==> src/rtl/bool_pkg.sv <==
// Shared op encodings and legality check for the boolean pipeline.
// BOOL_POPCNT_EN makes op 0011 (POPCNT) legal.
package bool_pkg;

  typedef enum logic [3:0] {
    OP_PASSA  = 4'b1010,
    OP_AND    = 4'b1000,
    OP_NOR    = 4'b0001,
    OP_OR     = 4'b1110,
    OP_XNOR   = 4'b1001,
    OP_XOR    = 4'b0110,
    OP_POPCNT = 4'b0011
  } bool_op_e;

  function automatic logic is_legal_op(
    input logic [3:0] op
  );
    logic ok;
    ok = 1'b0;
    unique case (1'b1)
      (op == OP_PASSA): ok = 1'b1;
      (op == OP_AND):   ok = 1'b1;
      (op == OP_NOR):   ok = 1'b1;
      (op == OP_OR):    ok = 1'b1;
      (op == OP_XNOR):  ok = 1'b1;
      (op == OP_XOR):   ok = 1'b1;
`ifdef BOOL_POPCNT_EN
      (op == OP_POPCNT): ok = 1'b1;
`endif
      default: ok = 1'b0;
    endcase
    return ok;
  endfunction

endpackage

==> src/rtl/bool_core.sv <==
// Combinational op evaluator: result, zero and illegal-op flags.
// BOOL_POPCNT_EN adds the popcount path for op 0011.
module bool_core #(
  parameter int WIDTH = 32
) (
  input  logic [3:0]       op,
  input  logic [WIDTH-1:0] a,
  input  logic [WIDTH-1:0] b,
  output logic [WIDTH-1:0] result,
  output logic             zero,
  output logic             err
);
  import bool_pkg::*;

`ifdef BOOL_POPCNT_EN
  logic [WIDTH-1:0] cnt;

  always_comb begin
    cnt = '0;
    for (int i = 0; i < WIDTH; i++)
      cnt = cnt + {{(WIDTH-1){1'b0}}, a[i]};
  end
`endif

  always_comb begin
    result = '0;
    err    = ~is_legal_op(op);
    unique case (1'b1)
      (op == OP_PASSA): result = a;
      (op == OP_AND):   result = a & b;
      (op == OP_NOR):   result = ~(a | b);
      (op == OP_OR):    result = a | b;
      (op == OP_XNOR):  result = ~(a ^ b);
      (op == OP_XOR):   result = a ^ b;
`ifdef BOOL_POPCNT_EN
      (op == OP_POPCNT): result = cnt;
`endif
      default: result = '0;
    endcase
    zero = ~|result;
  end

endmodule

==> src/rtl/bool_pipe.sv <==
// Two-stage valid/ready boolean unit: S1 holds operands, S2 the result.
// Define BOOL_POPCNT_EN to enable the POPCNT op (0011).
module bool_pipe #(
  parameter int WIDTH = 32,
  parameter int OPW   = 4
) (
  input  logic             clk,
  input  logic             reset_n,
  input  logic             in_valid,
  output logic             in_ready,
  input  logic [OPW-1:0]   in_op,
  input  logic [WIDTH-1:0] in_a,
  input  logic [WIDTH-1:0] in_b,
  output logic             out_valid,
  input  logic             out_ready,
  output logic [WIDTH-1:0] out_result,
  output logic             out_zero,
  output logic             out_err
);
  import bool_pkg::*;

  logic             s1_valid;
  logic [OPW-1:0]   s1_op;
  logic [WIDTH-1:0] s1_a;
  logic [WIDTH-1:0] s1_b;

  logic [WIDTH-1:0] c_result;
  logic             c_zero;
  logic             c_err;

  logic s2_adv;
  logic in_fire;

  bool_core #(
    .WIDTH(WIDTH)
  ) u_core (
    .op    (s1_op),
    .a     (s1_a),
    .b     (s1_b),
    .result(c_result),
    .zero  (c_zero),
    .err   (c_err)
  );

  // S1 may refill whenever S2 can take its current content.
  assign s2_adv   = ~out_valid | out_ready;
  assign in_ready = reset_n & (~s1_valid | ~out_valid | out_ready);
  assign in_fire  = in_valid & in_ready;

  always_ff @(posedge clk) begin
    if (!reset_n) begin
      s1_valid   <= 1'b0;
      s1_op      <= '0;
      s1_a       <= '0;
      s1_b       <= '0;
      out_valid  <= 1'b0;
      out_result <= '0;
      out_zero   <= 1'b0;
      out_err    <= 1'b0;
    end else begin
      if (s2_adv) begin
        out_valid <= s1_valid;
        if (s1_valid) begin
          out_result <= c_result;
          out_zero   <= c_zero;
          out_err    <= c_err;
        end
      end
      if (in_fire) begin
        s1_valid <= 1'b1;
        s1_op    <= in_op;
        s1_a     <= in_a;
        s1_b     <= in_b;
      end else if (s2_adv) begin
        s1_valid <= 1'b0;
      end
    end
  end

endmodule
==> config.mk <==
export PLATFORM = ihp-sg13g2
export DESIGN_NAME = bool_pipe
export DESIGN_NICKNAME = d
export VERILOG_FILES = /design/src/rtl/bool_pkg.sv /design/src/rtl/bool_core.sv /design/src/rtl/bool_pipe.sv
export SDC_FILE = /design/constraint.sdc
export NUM_CORES = 1
export LEC_CHECK = 0
export ABC_AREA = 1
export BUFFER_PORTS_ARGS = -buffer_cell sg13g2_buf_4
export CORE_MARGIN = 22
export CORE_UTILIZATION = 60
export CTS_BUF_LIST = sg13g2_buf_4
export DETAILED_ROUTE_END_ITERATION = 8
export PLACE_DENSITY_LB_ADDON = 0.25
export SETUP_SLACK_MARGIN = 0.5
export SYNTH_ARGS = -nofsm -noshare
export SYNTH_HDL_FRONTEND = slang
export SYNTH_HIERARCHICAL = 1
export SYNTH_SLANG_ARGS = --single-unit
==> constraint.sdc <==
create_clock -name clk -period 3.22 [get_ports clk]
set_clock_uncertainty 0.05 [all_clocks]
set_input_delay 0.322 -clock clk [delete_from_list [all_inputs] [get_ports clk]]
set_output_delay 0.322 -clock clk [all_outputs]
set_load 0.02 [all_outputs]
=== Word-level counts from Yosys, hierarchy flattened ===
Cells that the tools add are included.

* Bits in registers: 104
* Bits of input ports: 72
* Output and inout bits: 36
* Logic and storage cells: 36

* Eq/ne operators: 6
* Muxes and demuxes: 4
* Bitwise gates (word level): 13
* Reduce and logical (&&, ||, !) cells: 5

{| class="wikitable"
|+ Operator list
! operator !! number
|-
| $pmux 32 s6 || 1
|-
| $not 32->32 || 2
|-
| $and 32x32->32 || 1
|-
| $or 32x32->32 || 1
|-
| $reduce_or 32->1 || 1
|-
| $xor 32x32->32 || 1
|-
| $eq 4x4->1 const B || 4
|-
| $reduce_or 6->1 || 1
|-
| $eq 4x1->1 const B || 1
|-
| $eq 4x3->1 const B || 1
|-
| $mux 1 || 3
|-
| $not 1->1 || 3
|-
| $or 1x1->1 || 3
|-
| $and 1x1->1 || 2
|-
| $reduce_and 2->1 || 1
|-
| $reduce_bool 2->1 || 1
|-
| $logic_not 1->1 || 1
|}

=== Longest topological paths before layout ===
Gate-level depths: netlist of run 1.

* Depth after elaboration: 6
* Mapped depth: 17
* Gate-level depth less buffers: 15

=== Modules after synthesis ===
Netlist of run 1, hierarchy kept.

{| class="wikitable"
|+ By module, submodules not included
! module !! times used !! cells each !! area an instance (µm²) !! seq. area each (µm²)
|-
| bool_pipe || 1 || 608 || 9286.1 || 5094.8
|-
| bool_core || 1 || 381 || 3581.6 || 0.0
|}

=== Worst setup path before layout of run 1 ===
Ideal clock, no wire load.

* Path type: register -> register
* Start: reg s1_op[2]
* End: reg out_zero
* Arrival: 1.114 ns
* Data required time: 3.041 ns
* Path slack: 1.927 ns
* Stages on the path, launching flop included: 13
* Path through: dfrbpq_1 nor2_2 nand2_2 buf_4 nand3b_1 nor2b_2 nor2_1 nand2_2 nor2_2 nand2_2 nor2_2 nor2_1 nor3_1

* Word-level cells in the longest chain between the ends: 4
* Elaborated cells on any way between the ends: 9
* Classes of those cells: 6 x eq/ne; 1 x mux; 2 x reduce/logical

{| class="wikitable"
|+ Ends and longest elaborated chain
! what !! RTL line !! source
|-
| start: declaration || bool_pipe.sv:23 || <nowiki>logic [OPW-1:0] s1_op;</nowiki>
|-
| start signal: assignment || bool_pipe.sv:71 || <nowiki>s1_op <= in_op;</nowiki>
|-
| $eq 4x3->1, or another cell as far along || bool_core.sv:34 || <nowiki>(op == OP_XOR): result = a ^ b;</nowiki>
|-
| $pmux 32 s6 (*) || bool_core.sv:28 || <nowiki>unique case (1'b1)</nowiki>
|-
| named net c_result[11] || bool_pipe.sv:27 || <nowiki>logic [WIDTH-1:0] c_result;</nowiki>
|-
| $reduce_or 32->1 (*) || bool_core.sv:40 || <nowiki>zero = ~|result;</nowiki>
|-
| $logic_not 1->1 (*) || bool_core.sv:40 ||
|-
| named net c_zero || bool_pipe.sv:28 || <nowiki>logic c_zero;</nowiki>
|-
| end signal: assignment || bool_pipe.sv:65 || <nowiki>out_zero <= c_zero;</nowiki>
|-
| end: declaration || bool_pipe.sv:17 || <nowiki>output logic out_zero,</nowiki>
|}

The timed path passes the listed nets; every way through them passes the cells marked *.
A chain may end at the register's enable or synchronous reset.

=== Worst setup path after layout of run 1 ===
* Start: reg s1_op[3]
* End: reg out_zero

The elaborated chain is that of the path after synthesis.

==> results_dict.tcl, run 1 <==
set metrics [dict create \
    outcome "complete, but fails checks" \
    violations "fanout limit" \
    ir_worst_vdd_mv 3.04 \
    cp.arrival_ns 2.08 \
    clk_latency_ns 0.30 \
    hold_viol 0 \
    ioPinCount 108 \
    rows 38 \
    fin_crit_ns 1.94 \
    post_cts_resized 0 \
    critPathKind "reg -> reg" \
    crit_path_start_kind "flip-flop" \
    dr_total_vias 6626 \
    cts.clk_slew.worst_paths_ns 0.06 \
    drc 0 \
    seqPwrFrac_pct 66.1 \
    syn_area_mm2 0.0129 \
    wire_per_inst_um 20.6 \
    cts-root-buf "buf_4" \
    dp.final_hpwl_mm 21.3 \
    hp-start "in_a[19]" \
    drv_fanout 1 \
    gp_congestion 0.544 \
    final.setup.tns_ns 0 \
    r2r-start "s1_op[3]" \
    cp-startpoint "s1_op[3]" \
    final_area_mm2 0.0152 \
    area.sequential_mm2 0.00509 \
    fillers 1080 \
    antenna_found_initial 0 \
    power_leakage_nw 434 \
    utilization_pct 72.3 \
    antenna_cells 0 \
    dp.cells 1222 \
    hold_buffers 0 \
    grt_first_pass_wirelength_mm 40.9 \
    die_area_mm2 0.0363 \
    die_x_um 190 \
    clockBufferDepth 2 \
    setup_slack_ns 1.28 \
    ant_nets 0 \
    viasPerCell 5.31 \
    wl_mm 25.7 \
    tap_cells 0 \
    place_area_mm2 0.0149 \
    crit_fanout 8 \
    finalPower_mw 2.87 \
    post-route-period-util_pct 60.3 \
    maxCapViolCount 0 \
    core_mm2 0.0210 \
    synth_top_cells_by_count "nand2_1, inv_1, dfrbpq_1" \
    num-nets-final 1313 \
    synth_seq_cells 104 \
    cts_tree "built" \
    p_int_mw 2.27 \
    synth_ff_type "dfrbpq_1" \
    power_density_mw_per_mm2 189 \
    cts_max_level 4 \
    whs_ns 0.146 \
    grt-ovfl-total 0 \
    grt_usage_pct 9.64 \
    crit_required_ns 3.35 \
    sw_frac_of_total_pct 21.0 \
    hold_path_class "in -> reg" \
    synth.distinct_cells 24 \
    combPwrFrac_pct 16.9 \
    clkPwrFrac_pct 17.0 \
    fp.dieH_um 190 \
    cp-end-kind "flip-flop" \
    yosys.area.top_type "dfrbpq_1" \
    grt_max_degree 17 \
    setup_violations 0 \
    synthCells 989 \
    numClockSinks 104 \
    grt_pass1_vias 6636 \
    dpl_worst_slack_ns 1.29 \
    avgSynthCellArea_um2 13.0 \
    firstDrtPassIters 5 \
    area_growth_pct 17.8 \
    relSlewSlack_pct 84.0 \
    worstMarginPinSlew_ns 0.401 \
    synth.top_cells.by_area "dfrbpq_1, nand2_1, nand4_1" \
    drv_slew 0 \
    fmax_ghz 0.515 \
    yosysMostFrequentCell "nand2_1" \
    multi_input_area_mm2 0.00616 \
    fin_cells 1247 \
    postCtsSetupRepairBufs 0 \
    drt_iter0_markers 339 \
    drive_gt1_share_pct 18.4 \
    post-synth-top-area-fraction_pct 39.6 \
    cts_made_buffers 17 \
    yosysWarnings 4 \
    portBuffers 107 \
    yosysSeqAreaShare_pct 39.6 \
    switchingPower_uw 602 \
    rsz0062_at_grt "no" \
    initial_utilization_pct 61.4 \
]
## final timing paths
kind / end / slack [ns] / cells past startpoint
min: s1_a[19] / 0.15 / 3
max: out_zero / 1.28 / 18
min reg2reg: out_result[10] / 0.26 / 2
max reg2reg: out_zero / 1.28 / 18
## cells by family after synthesis
group | synth area share [%]
flops | 39.6
simple gates | 42.6
other cells | 0.0564
buf+inv | 12.5
compound gates | 5.29
## power groups by stage
stage	registers, mW	clock network, mW	logic (mW)
finish	1.90	0.488	0.485
detailed placement	1.92	0	0.482
global placement	1.92	0	0.473
floorplan	1.92	0	0.334
global route	1.90	0.542	0.536
CTS	1.90	0.501	0.484
## routing by layer
layer | global-route usage (%) | vias up | routed length, µm
Metal5 | 0 | - | 0
Metal3 | 16.9 | 158 | 12700
Metal2 | 22.1 | 2855 | 12300
Metal1 | - | 3613 | -
Metal4 | 0.0745 | 0 | 750
## registers in the layout, summed over array words and instances, names as in the netlist
name and cells:
s1_valid 1, s1_op 4, out_zero 1, s1_b 32
out_valid 1, out_result 32, s1_a 32, out_err 1
## final cells by class
type / instances / area share [%]
sequential: 104 / 33.6
timing repair buffer: 199 / 14.7
inverter: 114 / 4.21
clock buffer: 17 / 1.63
clock inverter: 8 / 0.287
tie: 104 / 4.98
multi-input combinational: 701 / 40.6
## worst max-delay path: stages (launching register included)
cell	delay [ns]
dfrbpq_1	0.21
buf_1	0.17
buf_1	0.21
buf_1	0.19
buf_1	0.16
buf_1	0.19
nand3_1	0.11
nand2_1	0.05
nand2_1	0.05
nand2_1	0.05
nor2_2	0.04
nor2b_2	0.06
nor2_1	0.04
nand2_1	0.05
nor2_2	0.04
nand2_2	0.04
nor2_2	0.03
nor2_1	0.06
nor3_1	0.05
## placed cells by master (no fill, tap or decap), drive strengths merged
cell | netlist | layout
nand3b | 25 | 25
nand3 | 26 | 26
nor2 | 121 | 121
inv | 114 | 122
o21ai | 36 | 36
dfrbpq | 104 | 104
tiehi | 1 | 104
nor3 | 38 | 38
nor2b | 33 | 33
buf | 69 | 216
nand4 | 68 | 68
a21oi | 39 | 39
nand2 | 314 | 314
and2 | 1 | 1
No activity file was read; power rests on OpenSTA's default activity.
==> inputs of run 2 (changes only) <==
--- a/config.mk
+++ b/config.mk
@@ -8,7 +8,7 @@
 export ABC_AREA = 1
 export BUFFER_PORTS_ARGS = -buffer_cell sg13g2_buf_4
 export CORE_MARGIN = 22
-export CORE_UTILIZATION = 60
+export CORE_UTILIZATION = 54
 export CTS_BUF_LIST = sg13g2_buf_4
 export DETAILED_ROUTE_END_ITERATION = 8
 export PLACE_DENSITY_LB_ADDON = 0.25
==> constraint.sdc (replaced) <==
create_clock -name clk -period 1.6 [get_ports clk]
set_clock_uncertainty 0.05 [all_clocks]
set_input_delay 0.16 -clock clk [delete_from_list [all_inputs] [get_ports clk]]
set_output_delay 0.16 -clock clk [all_outputs]
set_load 0.02 [all_outputs]
==> results_dict.tcl, run 2 (same netlist as run 1, synthesis figures left out) <==
set metrics [dict create \
    outcome "complete, but fails checks" \
    violations "fanout limit" \
    dp.final_hpwl_mm 21.6 \
    cp.arrival_ns 1.64 \
    antenna_found_initial 0 \
    drv_slew 0 \
    r2r_setup_slack_ns 0.1 \
    wl_mm 34.0 \
    rsz0062_at_grt "yes" \
    cts_made_buffers 17 \
    dr_total_vias 7835 \
    finalPower_mw 6.26 \
    relSlewSlack_pct 90.1 \
    area_growth_pct 44.2 \
    multi_input_area_mm2 0.00664 \
    fillers 903 \
    cp-end-kind "flip-flop" \
    ant_nets 0 \
    grt_max_degree 17 \
    clockBufferDepth 2 \
    setup_slack_ns 0.0984 \
    core_mm2 0.0233 \
    numClockSinks 104 \
    cts-root-buf "buf_4" \
    metal2_length_mm 16.9 \
    maxCapViolCount 0 \
    seqPwrFrac_pct 61.3 \
    grt_usage_pct 10.1 \
    ioPinCount 108 \
    antenna_cells 0 \
    num-nets-final 1450 \
    crit_fanout 8 \
    die_area_mm2 0.0393 \
    whs_path_depth 3 \
    r2r-start "s1_op[1]" \
    ir_worst_vdd_mv 6.83 \
    combPwrFrac_pct 21.7 \
    drt_iter0_markers 613 \
    cts_tree "built" \
    critPathKind "reg -> reg" \
    dpl_worst_slack_ns 0.0786 \
    reg2regPathDepth 15 \
    hp-start "reset_n" \
    utilization_pct 79.6 \
    hold_path_class "in -> reg" \
    grt_first_pass_wirelength_mm 46.6 \
    wl_metal4_mm 1.98 \
    firstDrtPassIters 6 \
    power_density_mw_per_mm2 338 \
    initial_utilization_pct 55.2 \
    rows 40 \
    grt_pass1_vias 7456 \
    cts_max_level 4 \
    whs_ns 0.0254 \
    setup_violations 0 \
    final_cell_mix "nand2_1, buf_4, inv_1, tiehi, dfrbpq_1" \
    worstMarginPinSlew_ns 0.249 \
    fin_crit_ns 1.50 \
    drv_fanout 1 \
    crit_path_start_kind "flip-flop" \
    switchingPower_mw 1.43 \
    dp.cells 1236 \
    portBuffers 107 \
    post-route-period-util_pct 93.8 \
    fmax_ghz 0.666 \
    regToRegEndpoint "out_zero" \
    place_area_mm2 0.0151 \
    fin_cells 1391 \
    min_to "s1_b[22]" \
    clk_latency_ns 0.31 \
    top_regs "out_result x32, s1_a x32, s1_b x32" \
    grt-ovfl-total 0 \
    final_area_mm2 0.0186 \
    cts.clk_slew.worst_paths_ns 0.06 \
    fp.dieH_um 198 \
    wire_per_inst_um 24.5 \
    viasPerCell 5.63 \
    gp_congestion 0.535 \
    clkPwrFrac_pct 17.0 \
    tap_cells 0 \
    metal3_length_mm 15.2 \
    final.setup.tns_ns 0 \
    area.sequential_mm2 0.00510 \
    die_x_um 198 \
    p_int_mw 4.83 \
    sw_frac_of_total_pct 22.8 \
    hold_viol 0 \
    crit_required_ns 1.74 \
    drc 0 \
    final_common_cell "nand2_1" \
    power_leakage_nw 471 \
    drive_gt1_share_pct 30.1 \
]
==> run 2: worst max-delay path, cell delays in order (launching register included) <==
cell,delay (ns)
dfrbpq_2,0.22
inv_2,0.04
nor2_2,0.12
nand3_1,0.15
buf_4,0.15
buf_16,0.09
a21oi_1,0.12
nor2_2,0.07
nor2b_2,0.09
nor2_2,0.05
nand2_2,0.04
nor2_2,0.03
nand2_2,0.04
nor2_2,0.03
nor2_2,0.06
nor3_2,0.04
==> run 2: cell type report <==
class / instances / area share (%)
Tie cell: 104 / 4.07
Multi-Input combinational cell: 701 / 35.8
Clock buffer: 17 / 1.33
Sequential cell: 104 / 27.5
Inverter: 114 / 3.46
Clock inverter: 15 / 0.440
Timing Repair Buffer: 336 / 27.4
==> run 2: worst max path at each step <==
stage / start / end / slack, ns / depth (start not counted)
global route: s1_op[1] / out_zero / 0.02 / 15
CTS: s1_op[2] / out_zero / 0.20 / 13
floorplan: s1_op[1] / out_zero / 0.37 / 15
global placement: s1_op[1] / out_zero / 0.11 / 16
finish: s1_op[1] / out_zero / 0.1 / 15
detailed placement: s1_op[1] / out_zero / 0.08 / 16
==> run 2: power by group through the flow <==
stage / clock, mW / combinational (mW) / sequential (mW)
after global routing: 1.17 / 1.46 / 3.85
after CTS: 1.06 / 1.16 / 3.83
after floorplan: 0 / 0.682 / 3.87
after detailed placement: 0 / 0.995 / 3.88
after global placement: 0 / 0.975 / 3.87
final: 1.06 / 1.36 / 3.84
==> run 2: repair_timing <==
action	CTS	global route
setup endpoints to repair	90	101
hold buffers	66	4
pin swaps	25	79
setup buffers	23	30
resized for setup	78	176
endpoints found under the hold margin	65	4
==> run 2: routing by layer <==
| layer | up-vias | track usage, % | part of all wire [%] |
|---|---|---|---|
| Metal1 | 3907 | - | - |
| Metal2 | 3549 | 23.5 | 50 |
| Metal3 | 377 | 17.3 | 45 |
| Metal4 | 2 | 0.272 | 5.8 |
| Metal5 | - | 0.0622 | 0.018 |
